[src/rtl/instruction_fetch_unit.sv]
// instruction_fetch_unit -- fetch stage in front of the control unit.
// Owns the PC, keeps at most one instruction-memory request in flight, and
// captures returned words into the IF/ID register. A one-word skid buffer
// (hold_buf) absorbs a response that arrives while decode is stalled.
// Build option IFU_MISALIGN_TRAP_EN: a misaligned redirect target raises a
// sticky misaligned_fault and parks the unit in HALT until reset. Without the
// macro, redirect targets are word-aligned by clearing bits [1:0].
module instruction_fetch_unit #(
  parameter int              XLEN      = 32,
  parameter logic [XLEN-1:0] RESET_PC  = '0,
  parameter logic [31:0]     NOP_INSTR = 32'h0000_0013
) (
  input  logic            clk,
  input  logic            rst,
  output logic            imem_req_valid,
  input  logic            imem_req_ready,
  output logic [XLEN-1:0] imem_addr,
  input  logic            imem_rsp_valid,
  input  logic [31:0]     imem_rsp_data,
  input  logic            redirect_valid,
  input  logic [XLEN-1:0] redirect_target,
  input  logic            id_stall,
  output logic            if_id_valid,
  output logic [31:0]     if_id_instr,
  output logic [XLEN-1:0] if_id_pc,
  output logic [XLEN-1:0] if_id_pc_plus4,
  output logic [6:0]      opcode
`ifdef IFU_MISALIGN_TRAP_EN
  ,
  output logic            misaligned_fault
`endif
);

`ifdef IFU_MISALIGN_TRAP_EN
  typedef enum logic [1:0] {
    S_REQ  = 2'd0,
    S_WAIT = 2'd1,
    S_HOLD = 2'd2,
    S_HALT = 2'd3
  } state_t;
`else
  typedef enum logic [1:0] {
    S_REQ  = 2'd0,
    S_WAIT = 2'd1,
    S_HOLD = 2'd2
  } state_t;
`endif

  localparam logic [XLEN-1:0] FOUR      = XLEN'(4);
  localparam logic [XLEN-1:0] WORD_MASK = ~(XLEN'(3));

  state_t          state;
  logic [XLEN-1:0] pc;
  logic            kill;       // in-flight response belongs to a stale PC
  logic [31:0]     hold_buf;   // word returned while IF/ID was stalled

  logic            handshake;
  logic            slot_free;
  logic [XLEN-1:0] pc_plus4;
  logic [XLEN-1:0] redirect_pc;
  logic            load_en;
  logic [31:0]     load_instr;

  assign imem_req_valid = (state == S_REQ);
  assign imem_addr      = pc;
  assign opcode         = if_id_instr[6:0];
  assign handshake      = imem_req_valid && imem_req_ready;
  assign slot_free      = !if_id_valid || !id_stall;
  assign pc_plus4       = pc + FOUR;

`ifdef IFU_MISALIGN_TRAP_EN
  logic trap;
  // A misaligned target is never loaded into the PC; it halts the unit instead.
  assign redirect_pc = redirect_target;
  assign trap        = redirect_valid && (redirect_target[1:0] != 2'b00) &&
                       (state != S_HALT);
`else
  assign redirect_pc = redirect_target & WORD_MASK;
`endif

  // Pick whether a word enters IF/ID this cycle, and from where
  always_comb begin
    load_en    = 1'b0;
    load_instr = imem_rsp_data;
    case (state)
      S_WAIT: begin
        if (imem_rsp_valid && !kill && !redirect_valid && slot_free) begin
          load_en = 1'b1;
        end
      end
      S_HOLD: begin
        if (!redirect_valid && !id_stall) begin
          load_en    = 1'b1;
          load_instr = hold_buf;
        end
      end
      default: begin
        load_en = 1'b0;
      end
    endcase
  end

  // Fetch sequencer: PC update, request/response tracking and skid buffer
  always_ff @(posedge clk or posedge rst) begin
    if (rst) begin
      state    <= S_REQ;
      pc       <= RESET_PC;
      kill     <= 1'b0;
      hold_buf <= NOP_INSTR;
`ifdef IFU_MISALIGN_TRAP_EN
      misaligned_fault <= 1'b0;
`endif
    end else begin
`ifdef IFU_MISALIGN_TRAP_EN
      if (trap) begin
        misaligned_fault <= 1'b1;
        kill             <= 1'b0;
        state            <= S_HALT;
      end else
`endif
      begin
        case (state)
          S_REQ: begin
            if (redirect_valid) begin
              pc <= redirect_pc;
              if (handshake) begin
                // The accepted request still carries the old PC.
                kill  <= 1'b1;
                state <= S_WAIT;
              end
            end else if (handshake) begin
              state <= S_WAIT;
            end
          end
          S_WAIT: begin
            if (imem_rsp_valid) begin
              state <= S_REQ;
              kill  <= 1'b0;
              if (redirect_valid) begin
                // Response and redirect together: drop the word, restart.
                pc <= redirect_pc;
              end else if (!kill) begin
                if (slot_free) begin
                  pc <= pc_plus4;
                end else begin
                  hold_buf <= imem_rsp_data;
                  state    <= S_HOLD;
                end
              end
            end else if (redirect_valid) begin
              pc   <= redirect_pc;
              kill <= 1'b1;
            end
          end
          S_HOLD: begin
            if (redirect_valid) begin
              pc       <= redirect_pc;
              hold_buf <= NOP_INSTR;
              state    <= S_REQ;
            end else if (!id_stall) begin
              pc    <= pc_plus4;
              state <= S_REQ;
            end
          end
`ifdef IFU_MISALIGN_TRAP_EN
          S_HALT: begin
            state <= S_HALT;
          end
`endif
          default: begin
            state <= S_REQ;
          end
        endcase
      end
    end
  end

  // IF/ID register: redirect flush, new word load, stall hold, else bubble
  always_ff @(posedge clk or posedge rst) begin
    if (rst) begin
      if_id_valid    <= 1'b0;
      if_id_instr    <= NOP_INSTR;
      if_id_pc       <= '0;
      if_id_pc_plus4 <= '0;
    end else if (redirect_valid) begin
      if_id_valid <= 1'b0;
      if_id_instr <= NOP_INSTR;
    end else if (load_en) begin
      if_id_valid    <= 1'b1;
      if_id_instr    <= load_instr;
      if_id_pc       <= pc;
      if_id_pc_plus4 <= pc_plus4;
    end else if (!id_stall) begin
      if_id_valid <= 1'b0;
      if_id_instr <= NOP_INSTR;
    end
  end

endmodule

[config.mk]
export PLATFORM = ihp-sg13g2
export DESIGN_NAME = instruction_fetch_unit
export DESIGN_NICKNAME = d
export VERILOG_FILES = /design/src/rtl/instruction_fetch_unit.sv
export SDC_FILE = /design/constraint.sdc
export NUM_CORES = 1
export LEC_CHECK = 0
export BUFFER_PORTS_ARGS = -buffer_cell sg13g2_buf_4
export CORE_AREA = 22 22 184 187
export DETAILED_ROUTE_END_ITERATION = 16
export DIE_AREA = 0 0 206 209
export PLACE_DENSITY = 0.81
export SLEW_MARGIN = 20
export SYNTH_ARGS = -nofsm -noshare
export SYNTH_HDL_FRONTEND = slang
export SYNTH_SLANG_ARGS = --single-unit
[constraint.sdc]
create_clock -name clk -period 4.6 [get_ports clk]
set_input_delay 0.92 -clock clk [delete_from_list [all_inputs] [get_ports clk]]
set_output_delay 0.92 -clock clk [all_outputs]
set_load 0.05 [all_outputs]
Word-level counts from Yosys, hierarchy flattened
Cells that the tools add are included.

Add/sub/neg operators: 1. Eq/ne operators: 14. Mux-type cells: 38. Bitwise logic cells: 1. Reductions and logical operators: 19.

Operator list (count): 32-bit two-way mux (17); 32-bit case mux with 3 select lines (1); 32-bit case mux with 2 select lines (1); 32-bit by 3-bit adder with 32-bit output, second input constant (1); 2-bit two-way mux (7); 2-bit != test, second input constant (5); 1-bit two-way mux (9); 4-bit != test, second input constant (2); 4-bit AND reduction (2); 3-bit != test, second input constant (2); 2-bit case mux with 3 select lines (1); 6-bit AND reduction (1); 1-bit logical AND (5); 1-bit logical NOT (4); 2-bit by 1-bit != test with 1-bit output, second input constant (2); 1-bit case mux with 2 select lines (2); 2-bit nonzero test (2); 3-bit by 2-bit != test with 1-bit output, second input constant (1); 3-bit AND reduction (1); 3-bit nonzero test (1); 2-bit by 1-bit == test with 1-bit output, second input constant (1); 2-bit == test, second input constant (1); 2-bit logical NOT (1); 2-bit AND reduction (1); other kinds (2) (2).

Bits in registers: 164. Input bits: 70.

Depth between registers and ports, before layout
Gate-level depths: netlist (run 1).

Depth after elaboration: 8. Depth in mapped cells: 11. Mapped depth without buffers: 5.

Worst setup path before layout (run 1)
No wires, ideal clock.

Path type: input-to-reg. Start point: in id_stall. End point: reg if_id_pc[14]. Setup time: 124 ps. Data arrival time: 1825 ps. Slack: 2651 ps. Stages on the path: 9. Path buffers: 5. Path through: buf_1 > a21o_1 > nor3_1 > buf_2 > or2_1 > buf_2 > buf_4 > buf_8 > mux2_1.

Word-level cells in the longest chain between the ends: 6. Elaborated cells between the ends (all ways): 8. Those cells by class: mux (3); reduce/logical (5).

Ends and longest elaborated chain: start, declared (RTL line 22) `input logic id_stall,`; 1-bit logical NOT *; 1-bit logical OR (RTL line 68) `assign slot_free = !if_id_valid || !id_stall;`; 1-bit logical AND (RTL line 87) `if (imem_rsp_valid && !kill && !redirect_valid && slot_free) begin`; 1-bit two-way mux (RTL line 87); 1-bit case mux with 2 select lines * (RTL line 85) `case (state)`; 2-bit AND reduction (no source line) *; end signal, assigned (RTL line 191) `if_id_pc <= pc;`; end, declared (RTL line 25) `output logic [XLEN-1:0] if_id_pc,`.

Mark *: on every way between the ends. The rest lies on a longest branch, timed or not. A chain may end at the register's enable or synchronous reset.

Final worst setup path (run 1)
Start point: in redirect_valid. End point: reg if_id_pc[18].

Word-level cells in the longest chain between the ends: 6. Elaborated cells between the ends (all ways): 9. Those cells by class: mux (3); bitwise (1); reduce/logical (5).

Ends and longest elaborated chain: start, declared (RTL line 20) `input logic redirect_valid,`; 1-bit logical NOT (RTL line 87, 92); 1-bit logical AND (2 in a row) (RTL line 87); 1-bit two-way mux (RTL line 87); 1-bit case mux with 2 select lines (RTL line 85); 2-bit AND reduction (no source line) *.

Marks and branches as above.

==> results.json, run 1 <==
{
  "violations": "max-fanout violations",
  "wl_per_cell_um": 31.0,
  "cts_made_buffers": 49,
  "p_leak_nw": 665,
  "clock.fmax_mhz": 397,
  "cts.repair.resized": 0,
  "initial_core_util_pct": 52.9,
  "timing.final.crit_share_pct": 54.7,
  "path_class": "primary input to flop",
  "synth_top_cell_area_share_pct": 57.1,
  "wirelength_um": 32500,
  "cp_cell_sequence": "buf_4 > buf_1 > nor3_1 > or2_1 > buf_1 > buf_1 > buf_1 > mux2_1",
  "p_int_mw": 3.77,
  "drc": 0,
  "tap-cell-count": 0,
  "std_cell_rows": 43,
  "drv_slew": 0,
  "critPathMostFrequentCell": "buf_1",
  "cts_setup_buffers": 0,
  "grt_pass1_wl_um": 49600,
  "status": "finished with violations",
  "design_area_um2": 18200,
  "drive_gt1_share_pct": 24.9,
  "synthCells": 787,
  "cts_root_buf": "buf_8",
  "finalSetupTns_ns": 0,
  "drt_iter0_markers": 416,
  "grt_pass1_vias": 6747,
  "clkSinkCount": 162,
  "drt_pre_antenna_iters": 5,
  "rsz0062_at_grt": "no",
  "antennaDiodeCount": 0,
  "cp-startpoint": "redirect_valid",
  "clk_latency_ns": 0.37,
  "cp_max_fo": 8,
  "hold_buffers": 0,
  "ant_nets": 0,
  "fp.dieArea_um2": 43100,
  "clock_path_buffers": 3,
  "setup_violations": 0,
  "max_cap_violations": 0,
  "numPortBuffers": 204,
  "timing.rr.start": "imem_addr[10]$_DFFE_PP0P_",
  "grt_overflow": 0,
  "chipHeight_um": 209,
  "cpMaxStageDelayCell": "nor3_1",
  "cts_tree": "done",
  "min-delay-start": "if_id_instr[7]$_DFFE_PP0P_",
  "yosysSeqAreaShare_pct": 57.1,
  "placed_area_um2": 16600,
  "drv_fanout": 1,
  "switching_power_mw": 1.32,
  "syn_area_um2": 13900,
  "vias_per_cell": 6.38,
  "synth_warnings": 1,
  "clk_pin_slew_ns": 0.02,
  "fin_nets": 1117,
  "pwr-share-seq_pct": 48.3,
  "synth.distinct_cells": 32,
  "finalHoldViolations": 0,
  "coreArea_um2": 26300,
  "dieWidth_um": 206,
  "fillers": 1201,
  "relSlewSlack_pct": 71.6,
  "syn_to_final_growth_pct": 30.7,
  "hp-class": "flop to flop",
  "synth_seq_cells": 162,
  "fin_crit_ns": 2.52,
  "grt_antenna_before_repair": 0,
  "vias": 6679,
  "postSynthNetCount": 857,
  "dp.final_hpwl_um": 25500,
  "htreeDepth": 5,
  "grt_max_degree": 17,
  "ir_drop_mv": 3.06,
  "finClkSkew_ns": 0.00541,
  "syn_avg_cell_area_um2": 17.7,
  "place_congestion": 0.533,
  "tightestPinTransition_ns": 0.713,
  "cp.required_ns": 4.84,
  "ys_top_cells_by_area": "dfrbpq_1 57%, a22oi_1 6.1%, nand2_1 6.1%",
  "cpPeakStageDelay_ns": 0.42,
  "clockPowerShare_pct": 29.1,
  "start_kind": "primary input",
  "ios": 207,
  "combPwrFrac_pct": 22.7,
  "grt_usage_pct": 10.1,
  "worstSetupEndpointType": "flop",
  "sw_frac_of_total_pct": 26.0,
  "p_per_area_nw_per_um2": 280,
  "synth_largest_area_cell": "dfrbpq_1",
  "arrival_ns": 2.76
}
-- cell usage in the layout, fill, tap and decap left out --
cell type and n:
buf_1 84, xor2_1 5, xnor2_1 15, mux2_1 22
nand3b_1 4, buf_4 204, and3_2 2, or3_1 8
dfrbpq_1 162, nor4_2 3, or2_1 2, and3_1 1
and4_1 1, nor4_1 3, nand2b_1 10, o21ai_1 70
buf_16 16, nand2_1 116, a21o_1 2, nor3_1 8
nand4_1 15, nor2b_1 8, and2_1 9, a22oi_1 78
buf_8 33, a21oi_1 21, or4_1 3, nand3_1 49
buf_2 3, nor2_1 30, a221oi_1 6, inv_1 54
-- synth_stat cells --
master,number
a21o_1,2
xor2_1,5
nor4_2,3
and4_1,1
nand4_1,15
and2_1,9
nor3_1,8
a22oi_1,78
buf_16,1
nand2b_1,10
or3_1,8
and3_2,2
nand3b_1,4
o21ai_1,70
nand2_1,116
nand3_1,49
buf_2,26
nor2b_1,8
inv_1,52
or2_1,2
and3_1,1
mux2_1,22
a21oi_1,21
dfrbpq_1,162
buf_1,39
buf_4,10
xnor2_1,15
a221oi_1,6
nor4_1,3
buf_8,6
or4_1,3
nor2_1,30
-- registers in the layout, indices dropped and copies added (netlist names) --
signal,count
hold_buf,32
if_id_instr,32
if_id_pc,32
imem_addr,32
if_id_pc_plus4,30
state,2
if_id_valid,1
kill,1
-- cell type report --
| class | count | area [µm²] | share of cell area (%) |
|---|---|---|---|
| sequential | 162 | 7940 | 43.7 |
| multi-input combinational | 491 | 4830 | 26.6 |
| timing repair buffer | 291 | 3600 | 19.8 |
| clock buffer | 49 | 1500 | 8.28 |
| inverter | 52 | 283 | 1.56 |
| clock inverter | 2 | 10.9 | 0.0600 |
-- logic make-up after synthesis --
| group | synth area share (%) |
|---|---|
| AOI/OAI and AO/OA | 12.8 |
| DFF | 57.1 |
| buffers and inverters | 8.16 |
| xor gates and xnor gates | 2.09 |
| and+or+nand+nor | 16.9 |
| muxes | 2.87 |
-- layer usage --
metal	GRT usage (%)	wire length [µm]
Metal4	0.354	1460
Metal2	25.2	16600
Metal3	15.7	14400
Metal5	0	40
-- worst max-delay path, delay by kind of cell --
family / cells / cell delay [ns]
and+or+nand+nor: 2 / 0.71
muxes: 1 / 0.22
buffers and inverters: 5 / 0.90
-- power groups by stage --
stage	logic [mW]	registers [mW]	clock network (mW)
floorplan	0.262	2.89	0
global placement	1.15	2.46	0
detailed placement	1.17	2.47	0
CTS	1.17	2.46	1.49
global route	1.22	2.48	1.56
finish	1.15	2.46	1.48
-- per-stage QoR --
stage / util [%] / instances / total power, mW / hold slack [ns] / worst slack [ns]
final: 69.1 / 1047 / 5.09 / 0.278 / 2.08
after global routing: 69.1 / 1047 / 5.26 / 0.297 / 1.92
after CTS: 69.1 / 1047 / 5.12 / 0.283 / 2.06
after detailed placement: 63.3 / 996 / 3.63 / 0.276 / 1.68
after global placement: 63.3 / 996 / 3.61 / 0.272 / 1.75
after floorplan: - / 787 / 3.15 / 0.263 / 0.716
-- worst paths after layout --
kind	end	slack, ns	cells past startpoint
worst max-delay path	if_id_pc[18]$_DFFE_PP0P_	2.08	8
worst min-delay path	if_id_instr[7]$_DFFE_PP0P_	0.28	2
worst max register to register	imem_addr[31]$_DFFE_PP0P_	2.35	7
worst min register to register	if_id_instr[7]$_DFFE_PP0P_	0.28	2
max in group asynchronous	if_id_instr[3]$_DFFE_PP0P_	2.58	7
min in group asynchronous	if_id_pc_plus4[12]$_DFFE_PP0P_	0.85	2
Note: power is estimated with default switching activity, not from simulation.
==> run 2: changes to the inputs <==
Settings changed: CORE_AREA 22 22 184 187 to 22 22 192 195, DIE_AREA 0 0 206 209 to 0 0 214 217, PLACE_DENSITY 0.81 to 0.78.
Clock period 4.6 ns to 2.1 ns, I/O delays scaled along.
==> results.json, run 2 (synthesized netlist as in run 1, its figures left out) <==
{
  "status": "finished with violations",
  "violations": "max-fanout violations",
  "clkSinkCount": 162,
  "clock.fmax_mhz": 582,
  "ir_drop_mv": 11.9,
  "grt_pass1_vias": 6786,
  "finalHoldViolations": 0,
  "cp_max_fo": 8,
  "setup_violations": 0,
  "final_core_util_pct": 63.3,
  "start_kind": "flop",
  "dp.final_hpwl_um": 26100,
  "sw_frac_of_total_pct": 26.0,
  "design_area_um2": 18300,
  "ios": 207,
  "critical_path_cell_count": 6,
  "drv_slew": 0,
  "whs_ns": 0.214,
  "ant_nets": 0,
  "rr_endpoint": "if_id_pc_plus4[24]$_DFFE_PP0P_",
  "std_cell_rows": 45,
  "combPwrFrac_pct": 22.8,
  "grt_overflow": 0,
  "use_metal4_pct": 0.217,
  "finClkSkew_ns": 0.00695,
  "drc": 0,
  "numPortBuffers": 204,
  "fin_crit_ns": 1.72,
  "grt_antenna_before_repair": 0,
  "ff_latch_area_um2": 7940,
  "min-delay-start": "imem_rsp_data[1]",
  "pwr-share-seq_pct": 48.1,
  "grt_usage_pct": 9.40,
  "drt_iter0_markers": 399,
  "cp_top_family": "simple AND/OR/NAND/NOR gates",
  "arrival_ns": 1.97,
  "rsz0062_at_grt": "no",
  "cp_cell_sequence": "nand4_1 > nor4_2 > buf_1 > nand4_1 > or3_1 > nand3_1",
  "place_congestion": 0.530,
  "cpPeakStageDelay_ns": 0.37,
  "vias_per_cell": 6.16,
  "htreeDepth": 5,
  "wirelength_um": 32700,
  "placed_area_um2": 16800,
  "drive_gt1_share_pct": 24.4,
  "fillers": 1409,
  "global_route.usage.metal2_pct": 23.9,
  "tap-cell-count": 0,
  "cts_made_buffers": 49,
  "clockPowerShare_pct": 29.1,
  "relSlewSlack_pct": 83.0,
  "cp.required_ns": 2.35,
  "final_cell_mix": "204 x buf_4, 162 x dfrbpq_1, 116 x nand2_1",
  "r2r_cells": 6,
  "cts_root_buf": "buf_8",
  "p_leak_nw": 818,
  "cpMaxStageDelayCell": "nor4_2",
  "multiInputGateArea_um2": 4830,
  "dieWidth_um": 214,
  "fp.dieArea_um2": 46400,
  "drt_pre_antenna_iters": 4,
  "syn_to_final_growth_pct": 31.6,
  "path_class": "flop to flop",
  "timing.final.crit_share_pct": 81.9,
  "cts_setup_buffers": 0,
  "dp_slack_ns": 0.250,
  "worst_slack_ns": 0.381,
  "p_per_area_nw_per_um2": 610,
  "grt_max_degree": 17,
  "p_total_mw": 11.2,
  "r2r_slack_ns": 0.38,
  "critical_path_buf_inv_count": 1,
  "busiest_layer": "Metal2",
  "worstHoldEndpoint": "hold_buf[1]$_DFFE_PP1P_",
  "finalNonFillerCells": 1066,
  "critPathMostFrequentCell": "nand4_1",
  "whs_path_depth": 2,
  "p_int_mw": 8.26,
  "vias": 6565,
  "fin_nets": 1136,
  "grt_pass1_wl_um": 49600,
  "chipHeight_um": 217,
  "timing.rr.start": "imem_addr[3]$_DFFE_PP0P_",
  "hold_buffers": 0,
  "post-place-cells": 1015,
  "wl_metal4_um": 1020,
  "cts_tree": "done",
  "cts.repair.resized": 0,
  "layout_commonest_cell": "buf_4",
  "coreArea_um2": 28900,
  "clk_latency_ns": 0.37,
  "worstSetupEndpointType": "flop",
  "metal2_length_um": 17300,
  "clk_pin_slew_ns": 0.02,
  "max_cap_violations": 0,
  "initial_core_util_pct": 48.1,
  "finalSetupTns_ns": 0,
  "switching_power_mw": 2.90,
  "dr_wl_metal3_um": 14400,
  "tightestPinTransition_ns": 0.427,
  "wl_per_cell_um": 30.6,
  "antennaDiodeCount": 0,
  "grt_util_metal3_pct": 14.5,
  "clock_path_buffers": 3,
  "hp-class": "primary input to flop",
  "drv_fanout": 1
}
==> run 2: cell types whose count changed in the layout (fill, tap and decap cells not counted) <==
cell / delta
buf_1: +21
buf_2: -2
inv_1: -1
inv_2: +1
==> run 2: metal layers <==
layer	share of wire, %	vias up
Metal1	-	3403
Metal2	53	3012
Metal3	44	150
Metal4	3.1	0
Metal5	0	-
==> run 2: final cells by class <==
class / count / share of cell area [%]
multi-input combinational: 491 / 26.4
timing repair buffer: 310 / 20.4
clock inverter: 2 / 0.0595
clock buffer: 49 / 8.22
sequential: 162 / 43.4
inverter: 52 / 1.56
==> run 2: power groups by stage <==
stage | combinational (mW) | sequential, mW | clock (mW)
CTS | 2.58 | 5.37 | 3.29
global route | 2.69 | 5.42 | 3.43
finish | 2.55 | 5.37 | 3.25
global placement | 2.55 | 5.38 | 0
detailed placement | 2.58 | 5.40 | 0
floorplan | 0.575 | 6.31 | 0
==> run 2: worst max-delay path by stage <==
stage / from / to / slack, ns
6_report: imem_addr[3]$_DFFE_PP0P_ / if_id_pc_plus4[24]$_DFFE_PP0P_ / 0.38
5_1_grt: imem_addr[3]$_DFFE_PP0P_ / if_id_pc_plus4[27]$_DFFE_PP0P_ / 0.25
4_1_cts: imem_addr[3]$_DFFE_PP0P_ / if_id_pc_plus4[24]$_DFFE_PP0P_ / 0.37
3_5_place_dp: redirect_valid / if_id_pc_plus4[3]$_DFFE_PP0P_ / 0.25
3_3_place_gp: redirect_valid / if_id_pc[7]$_DFFE_PP0P_ / 0.30
2_1_floorplan: rst / hold_buf[0]$_DFFE_PP1P_ / 0.07
==> run 3: changes to the inputs <==
Settings changed: CORE_AREA 22 22 192 195 to 22 22 184 187, DIE_AREA 0 0 214 217 to 0 0 206 209, PLACE_DENSITY 0.78 to 0.81.
Clock period 2.1 ns to 1.6 ns, I/O delays scaled along.
==> results.json, run 3 (synthesized netlist as in run 1, its figures left out) <==
{
  "tightestPinTransition_ns": 0.374,
  "initial_core_util_pct": 52.9,
  "cts_tree": "done",
  "pwr-share-seq_pct": 47.6,
  "drv_slew": 0,
  "worstSetupEndpointType": "flop",
  "vias": 6840,
  "ant_nets": 0,
  "htreeDepth": 5,
  "status": "finished with violations",
  "ir_drop_mv": 17.4,
  "place_congestion": 0.543,
  "hold_buffers": 0,
  "clkSinkCount": 162,
  "sw_frac_of_total_pct": 26.1,
  "drv_fanout": 1,
  "cts_made_buffers": 49,
  "wirelength_um": 33100,
  "cp.required_ns": 1.86,
  "p_leak_nw": 639,
  "drc": 0,
  "p_per_area_nw_per_um2": 787,
  "finalHoldViolations": 0,
  "fillers": 1171,
  "dieWidth_um": 206,
  "finalSetupTns_ns": 0,
  "wl_per_cell_um": 30.0,
  "chipHeight_um": 209,
  "vias_per_cell": 6.20,
  "rsz0062_at_grt": "no",
  "cp_max_fo": 6,
  "finClkSkew_ns": 0.0205,
  "grt_pass1_vias": 7073,
  "timing.final.crit_share_pct": 92.1,
  "combPwrFrac_pct": 23.2,
  "ios": 207,
  "clockPowerShare_pct": 29.2,
  "grt_antenna_before_repair": 0,
  "cts_root_buf": "buf_8",
  "drt_iter0_markers": 447,
  "antennaDiodeCount": 0,
  "fin_crit_ns": 1.47,
  "cp-startpoint": "imem_addr[5]$_DFFE_PP0P_",
  "numPortBuffers": 204,
  "relSlewSlack_pct": 85.1,
  "max_cap_violations": 0,
  "std_cell_rows": 43,
  "path_class": "flop to flop",
  "fin_nets": 1173,
  "layout_commonest_cell": "buf_4",
  "start_kind": "flop",
  "grt_usage_pct": 10.2,
  "grt_pass1_wl_um": 50800,
  "clock.fmax_mhz": 679,
  "whs_ns": 0.115,
  "p_int_mw": 10.9,
  "clk_latency_ns": 0.38,
  "syn_to_final_growth_pct": 34.6,
  "coreArea_um2": 26300,
  "switching_power_mw": 3.84,
  "timing.rr.start": "imem_addr[5]$_DFFE_PP0P_",
  "dp.final_hpwl_um": 26000,
  "clock_path_buffers": 3,
  "hp-class": "primary input to flop",
  "clk_pin_slew_ns": 0.03,
  "grt_max_degree": 17,
  "tap-cell-count": 0,
  "fp.dieArea_um2": 43100,
  "arrival_ns": 1.73,
  "drive_gt1_share_pct": 25.9,
  "drt_pre_antenna_iters": 4,
  "final_cell_mix": "207 x buf_4, 162 x dfrbpq_1, 118 x buf_1",
  "violations": "max-fanout violations",
  "grt_overflow": 0,
  "setup_violations": 0,
  "min-delay-start": "imem_rsp_data[4]"
}
==> run 3: area by class of cell <==
type / instances / area [µm²] / area share [%]
Clock buffer: 49 / 1500 / 8.04
Clock inverter: 2 / 10.9 / 0.0582
Inverter: 52 / 288 / 1.54
Multi-Input combinational cell: 491 / 4840 / 25.9
Sequential cell: 162 / 7940 / 42.4
Timing Repair Buffer: 347 / 4120 / 22.0
==> run 3: stage by stage <==
stage,power [mW],util (%),area (µm²),cells,setup WS [ns]
3_5_place_dp,10.5,65.2,17100,1049,-0.0845
4_1_cts,14.8,71.0,18700,1100,0.0308
3_3_place_gp,10.4,65.2,17100,1049,-0.0444
2_1_floorplan,9.02,-,13900,787,0.101
6_report,14.7,71.1,18700,1103,0.126
5_1_grt,15.2,71.1,18700,1103,0.0104
==> run 3: power groups by stage <==
stage | combinational (mW) | sequential (mW) | clock [mW]
6_report | 3.41 | 7.00 | 4.30
5_1_grt | 3.63 | 7.08 | 4.51
4_1_cts | 3.46 | 7.01 | 4.33
3_5_place_dp | 3.45 | 7.04 | 0
3_3_place_gp | 3.39 | 7.03 | 0
2_1_floorplan | 0.755 | 8.27 | 0
==> run 3: metal layers <==
metal   share of wire, %  vias up  wire length (µm)  global-route usage, %
Metal1                 -     3467                 -                      -
Metal2                52     3136             17200                   25.4
Metal3                44      231             14600                   16.2
Metal4               3.9        6              1300                  0.273
Metal5              0.12        -                39                      0
==> run 3: what timing repair did <==
action / in CTS / in global routing
gates resized for setup: 0 / 2
setup endpoints to repair: 0 / 27
setup buffers: 0 / 3
==> run 3: worst max-delay path, stage by stage (launching register included) <==
cell      delay (ns)
dfrbpq_1        0.21
nand4_1         0.14
buf_2           0.13
nor4_2          0.14
buf_2           0.15
buf_1           0.14
nand4_1         0.21
or3_1           0.19
nand3_1         0.05
==> run 3: final timing paths <==
check	slack, ns	to	depth (start not counted)
worst max-delay path	0.13	if_id_pc_plus4[27]$_DFFE_PP0P_	8
worst min-delay path	0.12	hold_buf[4]$_DFFE_PP1P_	2
worst max register to register	0.13	if_id_pc_plus4[27]$_DFFE_PP0P_	8
worst min register to register	0.28	hold_buf[1]$_DFFE_PP1P_	2
max in group asynchronous	0.85	if_id_pc[5]$_DFFE_PP0P_	4
min in group asynchronous	0.27	if_id_pc_plus4[9]$_DFFE_PP0P_	3
